--- config.mk ---
export PLATFORM = asap7
export DESIGN_NAME = spi_master_tx
export DESIGN_NICKNAME = d
export VERILOG_FILES = /design/src/rtl/spi_master_tx.sv
export SDC_FILE = /design/constraint.sdc
export NUM_CORES = 1
export LEC_CHECK = 0
export BUFFER_PORTS_ARGS = -buffer_cell BUFx2_ASAP7_75t_R
export CAP_MARGIN = 30
export CORE_UTILIZATION = 33
export CORNER = BC
export DETAILED_ROUTE_END_ITERATION = 8
export GPL_TIMING_DRIVEN = 0
export PLACE_DENSITY = 0.59
export SLEW_MARGIN = 10
export SYNTH_ARGS = -nofsm -noshare
export SYNTH_HDL_FRONTEND = slang
export SYNTH_SLANG_ARGS = --single-unit
--- constraint.sdc ---
# times in ps, capacitances in fF
create_clock -name i_clk -period 230 [get_ports i_clk]
set_input_delay 46 -clock i_clk [delete_from_list [all_inputs] [get_ports i_clk]]
set_output_delay 46 -clock i_clk [all_outputs]
set_load 3 [all_outputs]
--- src/rtl/spi_master_tx.sv ---
// spi_master_tx: SPI mode-0 master transmitter. It sends one DATA_WIDTH-bit
// word per frame, MSB first, on o_sck/o_mosi/o_cs. All SPI outputs are
// registered. MOSI changes only together with a falling SCK edge, so it stays
// stable for CLK_DIV cycles after each rising edge.
//
// Ports:
//   i_clk    system clock, the only clock
//   i_rst    asynchronous active-high reset; aborts any frame in flight
//   i_start  frame request, accepted only while o_ready=1
//   i_data   word to send, sampled in the accept cycle
//   o_ready  idle and able to accept i_start
//   o_done   one-cycle pulse when CS rises at the end of a frame
//   o_sck    SPI clock, idles low
//   o_mosi   serial data, MSB first
//   o_cs     chip select, active low
module spi_master_tx #(
  parameter int CLK_DIV    = 8,
  parameter int DATA_WIDTH = 8,
  parameter int CS_SETUP   = 8,
  parameter int CS_HOLD    = 8,
  parameter int CS_GAP     = 8
) (
  input  logic                  i_clk,
  input  logic                  i_rst,
  input  logic                  i_start,
  input  logic [DATA_WIDTH-1:0] i_data,
  output logic                  o_ready,
  output logic                  o_done,
  output logic                  o_sck,
  output logic                  o_mosi,
  output logic                  o_cs
);

  localparam int MAX_AB = (CLK_DIV > CS_SETUP) ? CLK_DIV : CS_SETUP;
  localparam int MAX_CD = (CS_HOLD > CS_GAP) ? CS_HOLD : CS_GAP;
  localparam int MAXP   = (MAX_AB > MAX_CD) ? MAX_AB : MAX_CD;
  localparam int CW     = $clog2(MAXP);
  localparam int BW     = $clog2(DATA_WIDTH + 1);

  // Counters hold "cycles remaining minus one" so a phase ends at zero.
  localparam logic [CW-1:0] L_DIV   = CW'(CLK_DIV - 1);
  localparam logic [CW-1:0] L_SETUP = CW'(CS_SETUP - 1);
  localparam logic [CW-1:0] L_HOLD  = CW'(CS_HOLD - 1);
  localparam logic [CW-1:0] L_GAP   = CW'(CS_GAP - 1);
  localparam logic [BW-1:0] L_BITS  = BW'(DATA_WIDTH);

  typedef enum logic [2:0] {
    S_IDLE, S_SETUP, S_HIGH, S_LOW, S_HOLD, S_GAP
  } state_t;

  state_t                r_state, w_state;
  logic [CW-1:0]         r_cnt, w_cnt;
  logic [BW-1:0]         r_bits, w_bits;
  logic [DATA_WIDTH-1:0] r_shift, w_shift;
  logic                  r_cs, w_cs;
  logic                  r_sck, w_sck;
  logic                  r_mosi, w_mosi;
  logic                  r_done, w_done;
  logic                  r_ready, w_ready;
  logic                  w_last;

  assign w_last = (r_cnt == '0);

  always_ff @(posedge i_clk or posedge i_rst) begin
    if (i_rst) begin
      r_state <= S_IDLE;
      r_cnt   <= '0;
      r_bits  <= '0;
      r_shift <= '0;
      r_cs    <= 1'b1;
      r_sck   <= 1'b0;
      r_mosi  <= 1'b0;
      r_done  <= 1'b0;
      r_ready <= 1'b1;
    end else begin
      r_state <= w_state;
      r_cnt   <= w_cnt;
      r_bits  <= w_bits;
      r_shift <= w_shift;
      r_cs    <= w_cs;
      r_sck   <= w_sck;
      r_mosi  <= w_mosi;
      r_done  <= w_done;
      r_ready <= w_ready;
    end
  end

  // Next-state logic also produces the next value of every registered
  // output, so each output toggles on exactly the edge of its state change.
  always_comb begin
    w_state = r_state;
    w_cnt   = w_last ? r_cnt : r_cnt - CW'(1);
    w_bits  = r_bits;
    w_shift = r_shift;
    w_cs    = r_cs;
    w_sck   = r_sck;
    w_mosi  = r_mosi;
    w_done  = 1'b0;
    case (r_state)
      S_IDLE: begin
        w_cnt = '0;
        if (i_start) begin
          w_state = S_SETUP;
          w_cnt   = L_SETUP;
          w_bits  = '0;
          w_shift = i_data;
          w_cs    = 1'b0;
          w_mosi  = i_data[DATA_WIDTH-1];
        end
      end
      S_SETUP, S_LOW: begin
        if (w_last) begin
          w_state = S_HIGH;
          w_cnt   = L_DIV;
          w_sck   = 1'b1;
          w_bits  = r_bits + BW'(1);
        end
      end
      S_HIGH: begin
        if (w_last) begin
          w_sck = 1'b0;
          if (r_bits == L_BITS) begin
            w_state = S_HOLD;
            w_cnt   = L_HOLD;
          end else begin
            w_state = S_LOW;
            w_cnt   = L_DIV;
            w_shift = {r_shift[DATA_WIDTH-2:0], 1'b0};
            w_mosi  = r_shift[DATA_WIDTH-2];
          end
        end
      end
      S_HOLD: begin
        if (w_last) begin
          w_state = S_GAP;
          w_cnt   = L_GAP;
          w_cs    = 1'b1;
          w_mosi  = 1'b0;
          w_done  = 1'b1;
        end
      end
      S_GAP: begin
        if (w_last) begin
          w_state = S_IDLE;
          w_cnt   = '0;
        end
      end
      default: begin
        w_state = S_IDLE;
        w_cnt   = '0;
        w_cs    = 1'b1;
        w_sck   = 1'b0;
        w_mosi  = 1'b0;
      end
    endcase
    w_ready = (w_state == S_IDLE);
  end

  assign o_ready = r_ready;
  assign o_done  = r_done;
  assign o_sck   = r_sck;
  assign o_mosi  = r_mosi;
  assign o_cs    = r_cs;

endmodule
==> results.cfg, run 1 <==
[outcome]
status = completed

[drt]
wl_per_cell_um = 1.48
vias = 1344
drt_wl_total_um = 347
ant_nets = 0
drc = 0
post_drt_via_cell_ratio = 5.74
drtIter0Drc = 16
first_pass_iters = 3

[grt]
grt_pass1_vias = 1332
use_m3_pct = 10.5
m2_usage_pct = 10.6
busiest_layer = M2
m4_usage_pct = 1.63
grt_max_degree = 23
grt_pass1_wl_um = 583
grt.overflow.total = 0
grtUsageTotal_pct = 4.94

[sta]
slew_headroom_pct = 55.2
setup-violations-final = 0
slew_viol_final = 0
rsz0062_at_grt = false
fin_skew_ps = 3.38
finalCritPeriodShare_pct = 83.0
period_minus_slack_ps = 191
holdWs_ps = 30.1
fmax_mhz = 5240
hold_viol = 0
tns_ps = 0
worst-slew-pin-transition_ps = 143

[clock_tree]
cts_tree = built
cts_hold_buf = 0
numCtsBuffers = 3
clk_pin_slew_ps = 27
ctsResizeCount = 0
cts_setup_buffers = 0
h-tree-depth = 1
clockBufferDepth = 2
cts-root-buf = BUFx2
insertion_delay_ps = 35
cts_sinks = 22

[cells_and_area]
fin_area_um2 = 23.3
final_nets = 191
layout-drive-gt1-share_pct = 36.0
final_cell_mix = DFFASRHQNx1 (22), TIEHIx1 (22), BUFx2 (21), INVx1 (20), AO21x1 (18)
n_antenna_cell = 0
layout-area-overhead-vs-synth_pct = 19.9

[synthesis]
yosys_warnings = 1
synthTopCellsByArea = DFFASRHQNx1 (43%), AO21x1 (8.1%), OA21x2 (5.8%), INVx1 (4.5%), NAND2x1 (3.6%)
ys_types = 32
yosysSeqAreaShare_pct = 42.9
yosysTopAreaCellShare_pct = 42.9
synth.avg_cell_area_um2 = 0.140
synthCells = 139
netlist_area_um2 = 19.4
synth_area_leader_cell = DFFASRHQNx1
ys_ff_latch = 22

[critical_path]
worstPathMaxFanout = 9
required_ps = 252
worstSetupEndpointType = flip-flop
startpoint_type = flip-flop
worstPathArrival_ps = 213
path_class = reg2reg

[floorplan]
initial_utilization_pct = 33.7
coreArea_um2 = 57.6
die_x_um = 9.67
die_area_um2 = 93.5
rows = 28
ios = 16
die_h_um = 9.67

[pwr]
leakage_nw = 14.1
power_density_mw_per_mm2 = 7140
vdd_drop_max_uv = 1690

[placed_design]
place.gp.congestion = 0.497
dpl.hpwl_um = 256
placed_cell_area_um2 = 23.1
io_buffers = 15

[hold_path]
min_path_type = in2reg

[job]
maxCapViolations = 0
[Yosys cell counts (all sizes together)]
library cell / number
OAI21: 2
AO33: 1
TIEHI: 1
AO32: 3
AOI221: 1
AOI21: 2
NAND3: 1
AND4: 3
OA211: 2
BUF: 7
MAJ: 1
AOI211: 1
NOR2: 2
OR2: 2
INV: 22
AND2: 9
OR5: 1
NAND2: 10
AO21: 24
AND3: 6
OA21: 11
OR3: 3
DFFASRHQN: 22
XNOR2: 1
XOR2: 1
[path summary, 6_finish.rpt]
check | slack (ps) | depth (start not counted) | from | to
min reg2reg | 43 | 1 | r_bits[2] | r_bits[2]
min | 30 | 3 | i_start | o_ready
max reg2reg | 39 | 6 | r_state[2] | r_shift[1]
max in group asynchronous | 135 | 2 | i_rst | o_ready
max | 39 | 6 | r_state[2] | r_shift[1]
min in group asynchronous | 43 | 2 | i_rst | o_mosi
[power by group]
group | switching [mW] | total, mW | internal (mW) | leakage, nW
combinational | 0.00853 | 0.0124 | 0.00387 | 11.5
sequential | 0 | 0.0936 | 0.0936 | 2.44
clock | 0.0423 | 0.0602 | 0.0179 | 0.130
total | 0.0508 | 0.166 | 0.115 | 14.1
[layer usage]
metal / wire (um) / share of wire, %
M4: 22 / 6.3
M5: 7 / 2.0
M6: 0 / 0
M3: 173 / 50
M2: 144 / 41
M7: 0 / 0
[worst max-delay path: stages, from the launching register on]
cell,delay (ps)
DFFASRHQNx1,65
AND2x2,33
NAND2x2,16
OA21x2,19
BUFx6f,16
AND2x2,16
AO21x2,11
[final cells by class]
class                   instances  area [um2]
multi-input cells              87        9.21
flip-flops and latches         22        8.34
tie cells                      22       0.962
plain buffers                   7       0.802
repair buffers                 15        1.09
fillers                       313        34.3
well taps                      56        1.63
inverters                      22        1.02
clock buffers                   3       0.219
[metrics by stage]
step           total power, mW  utilization (%)  instances  setup WS [ps]
2_1_floorplan            0.104                -        160           54.3
3_3_place_gp             0.109             40.1        231           46.1
3_5_place_dp             0.109             40.1        231           44.6
4_1_cts                  0.168             40.5        234           40.5
5_1_grt                  0.173             40.5        234           34.4
6_report                 0.166             40.5        234           39.2
[cell families after synthesis]
logic type                 Yosys count  share of synthesized area (%)
AOI/OAI and AO/OA                   47                           25.2
xor gates and xnor gates             2                           1.73
and+or+nand+nor                     37                           19.9
DFF                                 22                           42.9
buffers and inverters               29                           9.38
adders and majority gates            1                          0.676
other                                1                          0.225
[sequential cells by signal, summed over array words and instances (netlist names)]
signal,flops
r_shift,7
r_bits,4
r_cnt,3
r_state,3
o_cs,1
o_done,1
o_mosi,1
o_ready,1
o_sck,1
Power figures use the tool's default switching activity.
==> run 2: changes to the inputs <==
- PLACE_DENSITY: 0.59 -> 0.61
- clock period: 230 -> 170 ps (I/O delays scaled with it)
==> run 2 against run 1 <==
Largest power group unchanged. Worst setup slack got worse by 40 ps. Die area unchanged. Cell area is 8.8% higher. Sequential power increased by 36%. Routed wire length is 7.8% higher. Maximum frequency up 12%. First-iteration DRC count rose to 2.6 times the previous value. Register-to-register slack lost 40 ps. Cell count is 7.7% higher. Global-route usage up 0.39 points. The run now ends with setup timing unresolved. Count of clock-buffer cells in the layout stayed put.
==> results.cfg, run 2 (same netlist as run 1, synthesis figures left out) <==
[sta]
setup_ws_ps = -1.02
slew_viol_final = 0
tns_ps = -2.35
hold_viol = 0
holdWs_ps = 16.7
slew_headroom_pct = 55.2
rsz0062_at_grt = true
setup-violations-final = 5
finalCritPeriodShare_pct = 101
period_minus_slack_ps = 171
worst-slew-pin-transition_ps = 143
fin_skew_ps = 2.69
fmax_mhz = 5850

[outcome]
status = finished with violations
violations = setup timing

[cells_and_area]
final_nets = 209
regMostFlops = r_shift
largestRegisters = r_shift: 7 flops, r_bits: 4 flops
n_antenna_cell = 0
fin_area_um2 = 25.3
final_util_pct = 44.0
layout-drive-gt1-share_pct = 42.3
final_cell_mix = DFFASRHQNx1 (22), TIEHIx1 (22), INVx1 (20), BUFx2 (20)
layout-area-overhead-vs-synth_pct = 30.5
largest_reg_flops = 7

[clock_tree]
insertion_delay_ps = 36
cts_sinks = 22
numCtsBuffers = 3
h-tree-depth = 1
cts_tree = built
cts-root-buf = BUFx2
clockBufferDepth = 2
clk_pin_slew_ps = 28

[critical_path]
worstPathMaxFanout = 7
slowest_delay_ps = 46
cp_slowest_cell = DFFASRHQNx1
startpoint_type = flip-flop
required_ps = 194
path_class = reg2reg
worstPathArrival_ps = 195
cp_cell_sequence = BUFx6f -> NAND3x2 -> OR5x1 -> OR2x2 -> XNOR2x1 -> AND2x4
worstSetupEndpointType = flip-flop

[grt]
grt_pass1_wl_um = 623
grt_pass1_vias = 1370
grt_max_degree = 23
grt.overflow.total = 0
grtUsageTotal_pct = 5.33

[drt]
drc = 0
wl_per_cell_um = 1.48
drtIter0Drc = 42
first_pass_iters = 2
vias = 1443
post_drt_via_cell_ratio = 5.73
drt_wl_total_um = 374
ant_nets = 0

[placed_design]
pre_cts_ws_ps = -12.4
dpl.hpwl_um = 257
place.gp.congestion = 0.519
io_buffers = 15
placed_cell_area_um2 = 23.4

[job]
maxCapViolations = 0

[floorplan]
ios = 16
die_h_um = 9.67
rows = 28
initial_utilization_pct = 33.7
die_area_um2 = 93.5
coreArea_um2 = 57.6
die_x_um = 9.67

[pwr]
leakage_nw = 17.2
power_density_mw_per_mm2 = 9000
vdd_drop_max_uv = 2270

[hold_path]
min_path_type = in2reg
## run 2: worst paths after layout
kind | startpoint | to | slack, ps | cells after the start
worst max-delay path | r_cnt[0] | r_bits[3] | -1 | 6
max in group asynchronous | i_rst | o_ready | 88 | 2
worst min-delay path | i_start | o_ready | 17 | 3
min in group asynchronous | i_rst | r_shift[6] | 30 | 2
worst max register to register | r_cnt[0] | r_bits[3] | -1 | 6
worst min register to register | r_bits[2] | r_bits[2] | 43 | 1
## run 2: report_power, final
part | internal [mW] | switching [mW]
Combinational | 0.00564 | 0.0116
Sequential | 0.127 | 0
Clock | 0.0243 | 0.0598
## run 2: final cells by class
cell class,count,area [um2]
fill,323,32.2
multi-input combinational,87,9.62
sequential,22,8.34
timing repair buffer,33,2.73
tap,56,1.63
inverter,22,1.02
tie,22,0.962
buffer,7,0.816
clock buffer,3,0.219
## run 2: repair_timing
| item | CTS | global route |
|---|---|---|
| setup buffers | 13 | 4 |
| hold buffers | 0 | 0 |
| setup endpoints to repair | 11 | 10 |
| gates resized for setup | 1 | 2 |
| pin swaps | 7 | 2 |
| gates cloned | 1 | 0 |
## run 2: critical path, delay by kind of cell, from the launching register on
| family | cells | cell delay, ps |
|---|---|---|
| flip-flops | 1 | 46 |
| XOR/XNOR | 1 | 10 |
| AND/OR/NAND/NOR | 4 | 84 |
| buffers and inverters | 1 | 16 |
## run 2: per-stage QoR
step | total power [mW] | instances
after floorplan | 0.142 | 160
after global placement | 0.148 | 231
after detailed placement | 0.148 | 231
after CTS | 0.229 | 248
after global routing | 0.235 | 252
final | 0.228 | 252
## run 2: metal layers
| layer | part of all wire, % | global-route usage [%] | routed length [um] |
|---|---|---|---|
| M2 | 39 | 12.1 | 146 |
| M3 | 51 | 11.0 | 192 |
| M4 | 7.8 | 1.50 | 29 |
| M5 | 1.6 | 1.09 | 6 |
| M6 | 0 | 0 | 0 |
| M7 | 0 | 0 | 0 |
==> run 3: changes to the inputs <==
- PLACE_DENSITY: 0.61 -> 0.59
- SETUP_SLACK_MARGIN: default -> 2.0
- SKIP_LAST_GASP: default -> 1
- clock period: 170 -> 172 ps (I/O delays scaled with it)
==> run 3 against run 2 <==
The run now ends clean. Maximum frequency rose by 1.5%. Register-to-register slack improved by 4 ps. Die area did not move. Clock power down 2.7%. Cell area rose by 3.0%. Clock skew is 0.075 ps higher. Combinational power is 3% higher. Largest cell class unchanged.
==> results.cfg, run 3 (same netlist as run 1, synthesis figures left out) <==
[outcome]
status = completed

[hold_path]
hold_start = i_start
min_path_type = in2reg

[grt]
grt.overflow.total = 0
grtUsageTotal_pct = 5.06
grt_pass1_wl_um = 597
grt_pass1_vias = 1412
grt_max_degree = 23

[drt]
route.m3.wl_um = 187
m2Wirelength_um = 139
wl_m4_um = 34
routed.top_layer = M5
drtIter0Drc = 16
wl_per_cell_um = 1.42
ant_nets = 0
first_pass_iters = 3
drt_wl_total_um = 369
drc = 0
vias = 1467
post_drt_via_cell_ratio = 5.64

[sta]
finalCritPeriodShare_pct = 98.0
fmax_mhz = 5930
setup-violations-final = 0
slew_headroom_pct = 54.5
worst-slew-pin-transition_ps = 146
rsz0062_at_grt = true
period_minus_slack_ps = 169
hold_viol = 0
fin_skew_ps = 2.77
slew_viol_final = 0

[placed_design]
io_buffers = 15
dpl.hpwl_um = 259
place_inst = 231
placed_cell_area_um2 = 23.4
place.gp.congestion = 0.502

[floorplan]
coreArea_um2 = 57.6
ios = 16
die_h_um = 9.67
die_x_um = 9.67
die_area_um2 = 93.5
initial_utilization_pct = 33.7
rows = 28

[clock_tree]
h-tree-depth = 1
clk_pin_slew_ps = 26
insertion_delay_ps = 35
numCtsBuffers = 3
cts_tree = built
cts_sinks = 22
clockBufferDepth = 2
cts-root-buf = BUFx2

[cells_and_area]
nFillCells = 305
layout-drive-gt1-share_pct = 45.1
final_nets = 217
final_cell_mix = BUFx3 (25), DFFASRHQNx1 (22), TIEHIx1 (22), BUFx2 (21), INVx1 (20)
largestRegisters = r_shift: 7 flops, r_bits: 4 flops
final_common_cell = BUFx3
fin_area_um2 = 26.1
layout-area-overhead-vs-synth_pct = 34.4
final-instance-count-excl-fill = 260
n_antenna_cell = 0
regMostFlops = r_shift
largest_reg_flops = 7

[pwr]
leakage_nw = 18.1
combPwrFrac_pct = 7.9
vdd_drop_max_uv = 2200
power_frac_seq_pct = 55.7
power_density_mw_per_mm2 = 8610
switching_share_pct = 30.9
intPower_mw = 0.155
switching_power_mw = 0.0694
power_frac_clock_pct = 36.4

[job]
maxCapViolations = 0

[critical_path]
cp_slowest_cell = DFFASRHQNx1
startpoint_type = flip-flop
worstPathMaxFanout = 5
cp_cell_sequence = BUFx6f -> NAND3x2 -> OR3x1 -> OA21x2 -> BUFx6f -> NAND2x1 -> OA21x2
required_ps = 195
r2r_slack_ps = 3
critPathLaunch = r_cnt[0]
rr_startpoint = r_cnt[0]
slowest_delay_ps = 46
worstPathArrival_ps = 192
path_class = reg2reg
worstSetupEndpointType = flip-flop
[run 3: cell count changes in the layout (fill, tap and decap cells not counted)]
cell     change
BUFx3        +7
BUFx2        +1
INVx4        -1
INVx5        +1
NAND2x1      -1
NAND2x2      +1
[run 3: metal layers]
layer	up-vias	global-route usage, %
M1	574	-
M2	791	10.5
M3	92	11.0
M4	10	1.63
M5	0	1.32
M6	0	0
M7	-	0
[run 3: final cells by class]
class | instances | area [um2] | area share (%)
Sequential cell | 22 | 8.34 | 32.0
Tie cell | 22 | 0.962 | 3.69
Tap cell | 56 | 1.63 | 6.26
Multi-Input combinational cell | 87 | 9.68 | 37.1
Clock buffer | 3 | 0.219 | 0.838
Buffer | 7 | 0.802 | 3.07
Timing Repair Buffer | 41 | 3.43 | 13.1
Inverter | 22 | 1.04 | 3.97
[run 3: worst paths after layout]
path,end,cells past startpoint
setup / recovery,r_shift[6],7
hold / removal,o_ready,3
setup reg to reg,r_shift[6],7
hold reg to reg,r_bits[2],1
max in group asynchronous,o_ready,2
min in group asynchronous,r_shift[6],2
[run 3: worst max-delay path, delay by kind of cell (launching register included)]
kind	cells	cell delay, ps
flip-flops	1	46
AND/OR/NAND/NOR	3	41
buffers and inverters	2	32
AO/OA/AOI/OAI	2	36
[run 3: what timing repair did]
| item | CTS | global route |
|---|---|---|
| pin swaps | 2 | 9 |
| resized for setup | 0 | 4 |
| endpoints found under the setup margin | 11 | 10 |
| hold buffers | 0 | 0 |
| gates cloned | 0 | 1 |
| setup buffers | 14 | 11 |
[run 3: stage by stage]
step	util (%)	power (mW)	hold slack (ps)	TNS, ps	worst slack [ps]
after floorplan	-	0.140	39.6	-1.17	-1.17
after global placement	40.7	0.146	40.9	-51.3	-8.90
after detailed placement	40.7	0.147	41.6	-63.4	-10.5
after CTS	43.3	0.226	18.8	0	0.360
after global routing	45.3	0.233	17.3	-2.63	-1.47
final	45.3	0.225	18.5	0	3.43
[run 3: power groups by stage]
stage	Combinational (mW)	Clock [mW]	Sequential, mW
5_1_grt	0.0190	0.0886	0.125
2_1_floorplan	0.0105	0	0.129
6_report	0.0177	0.0818	0.125
3_3_place_gp	0.0170	0	0.129
4_1_cts	0.0171	0.0833	0.125
3_5_place_dp	0.0171	0	0.129
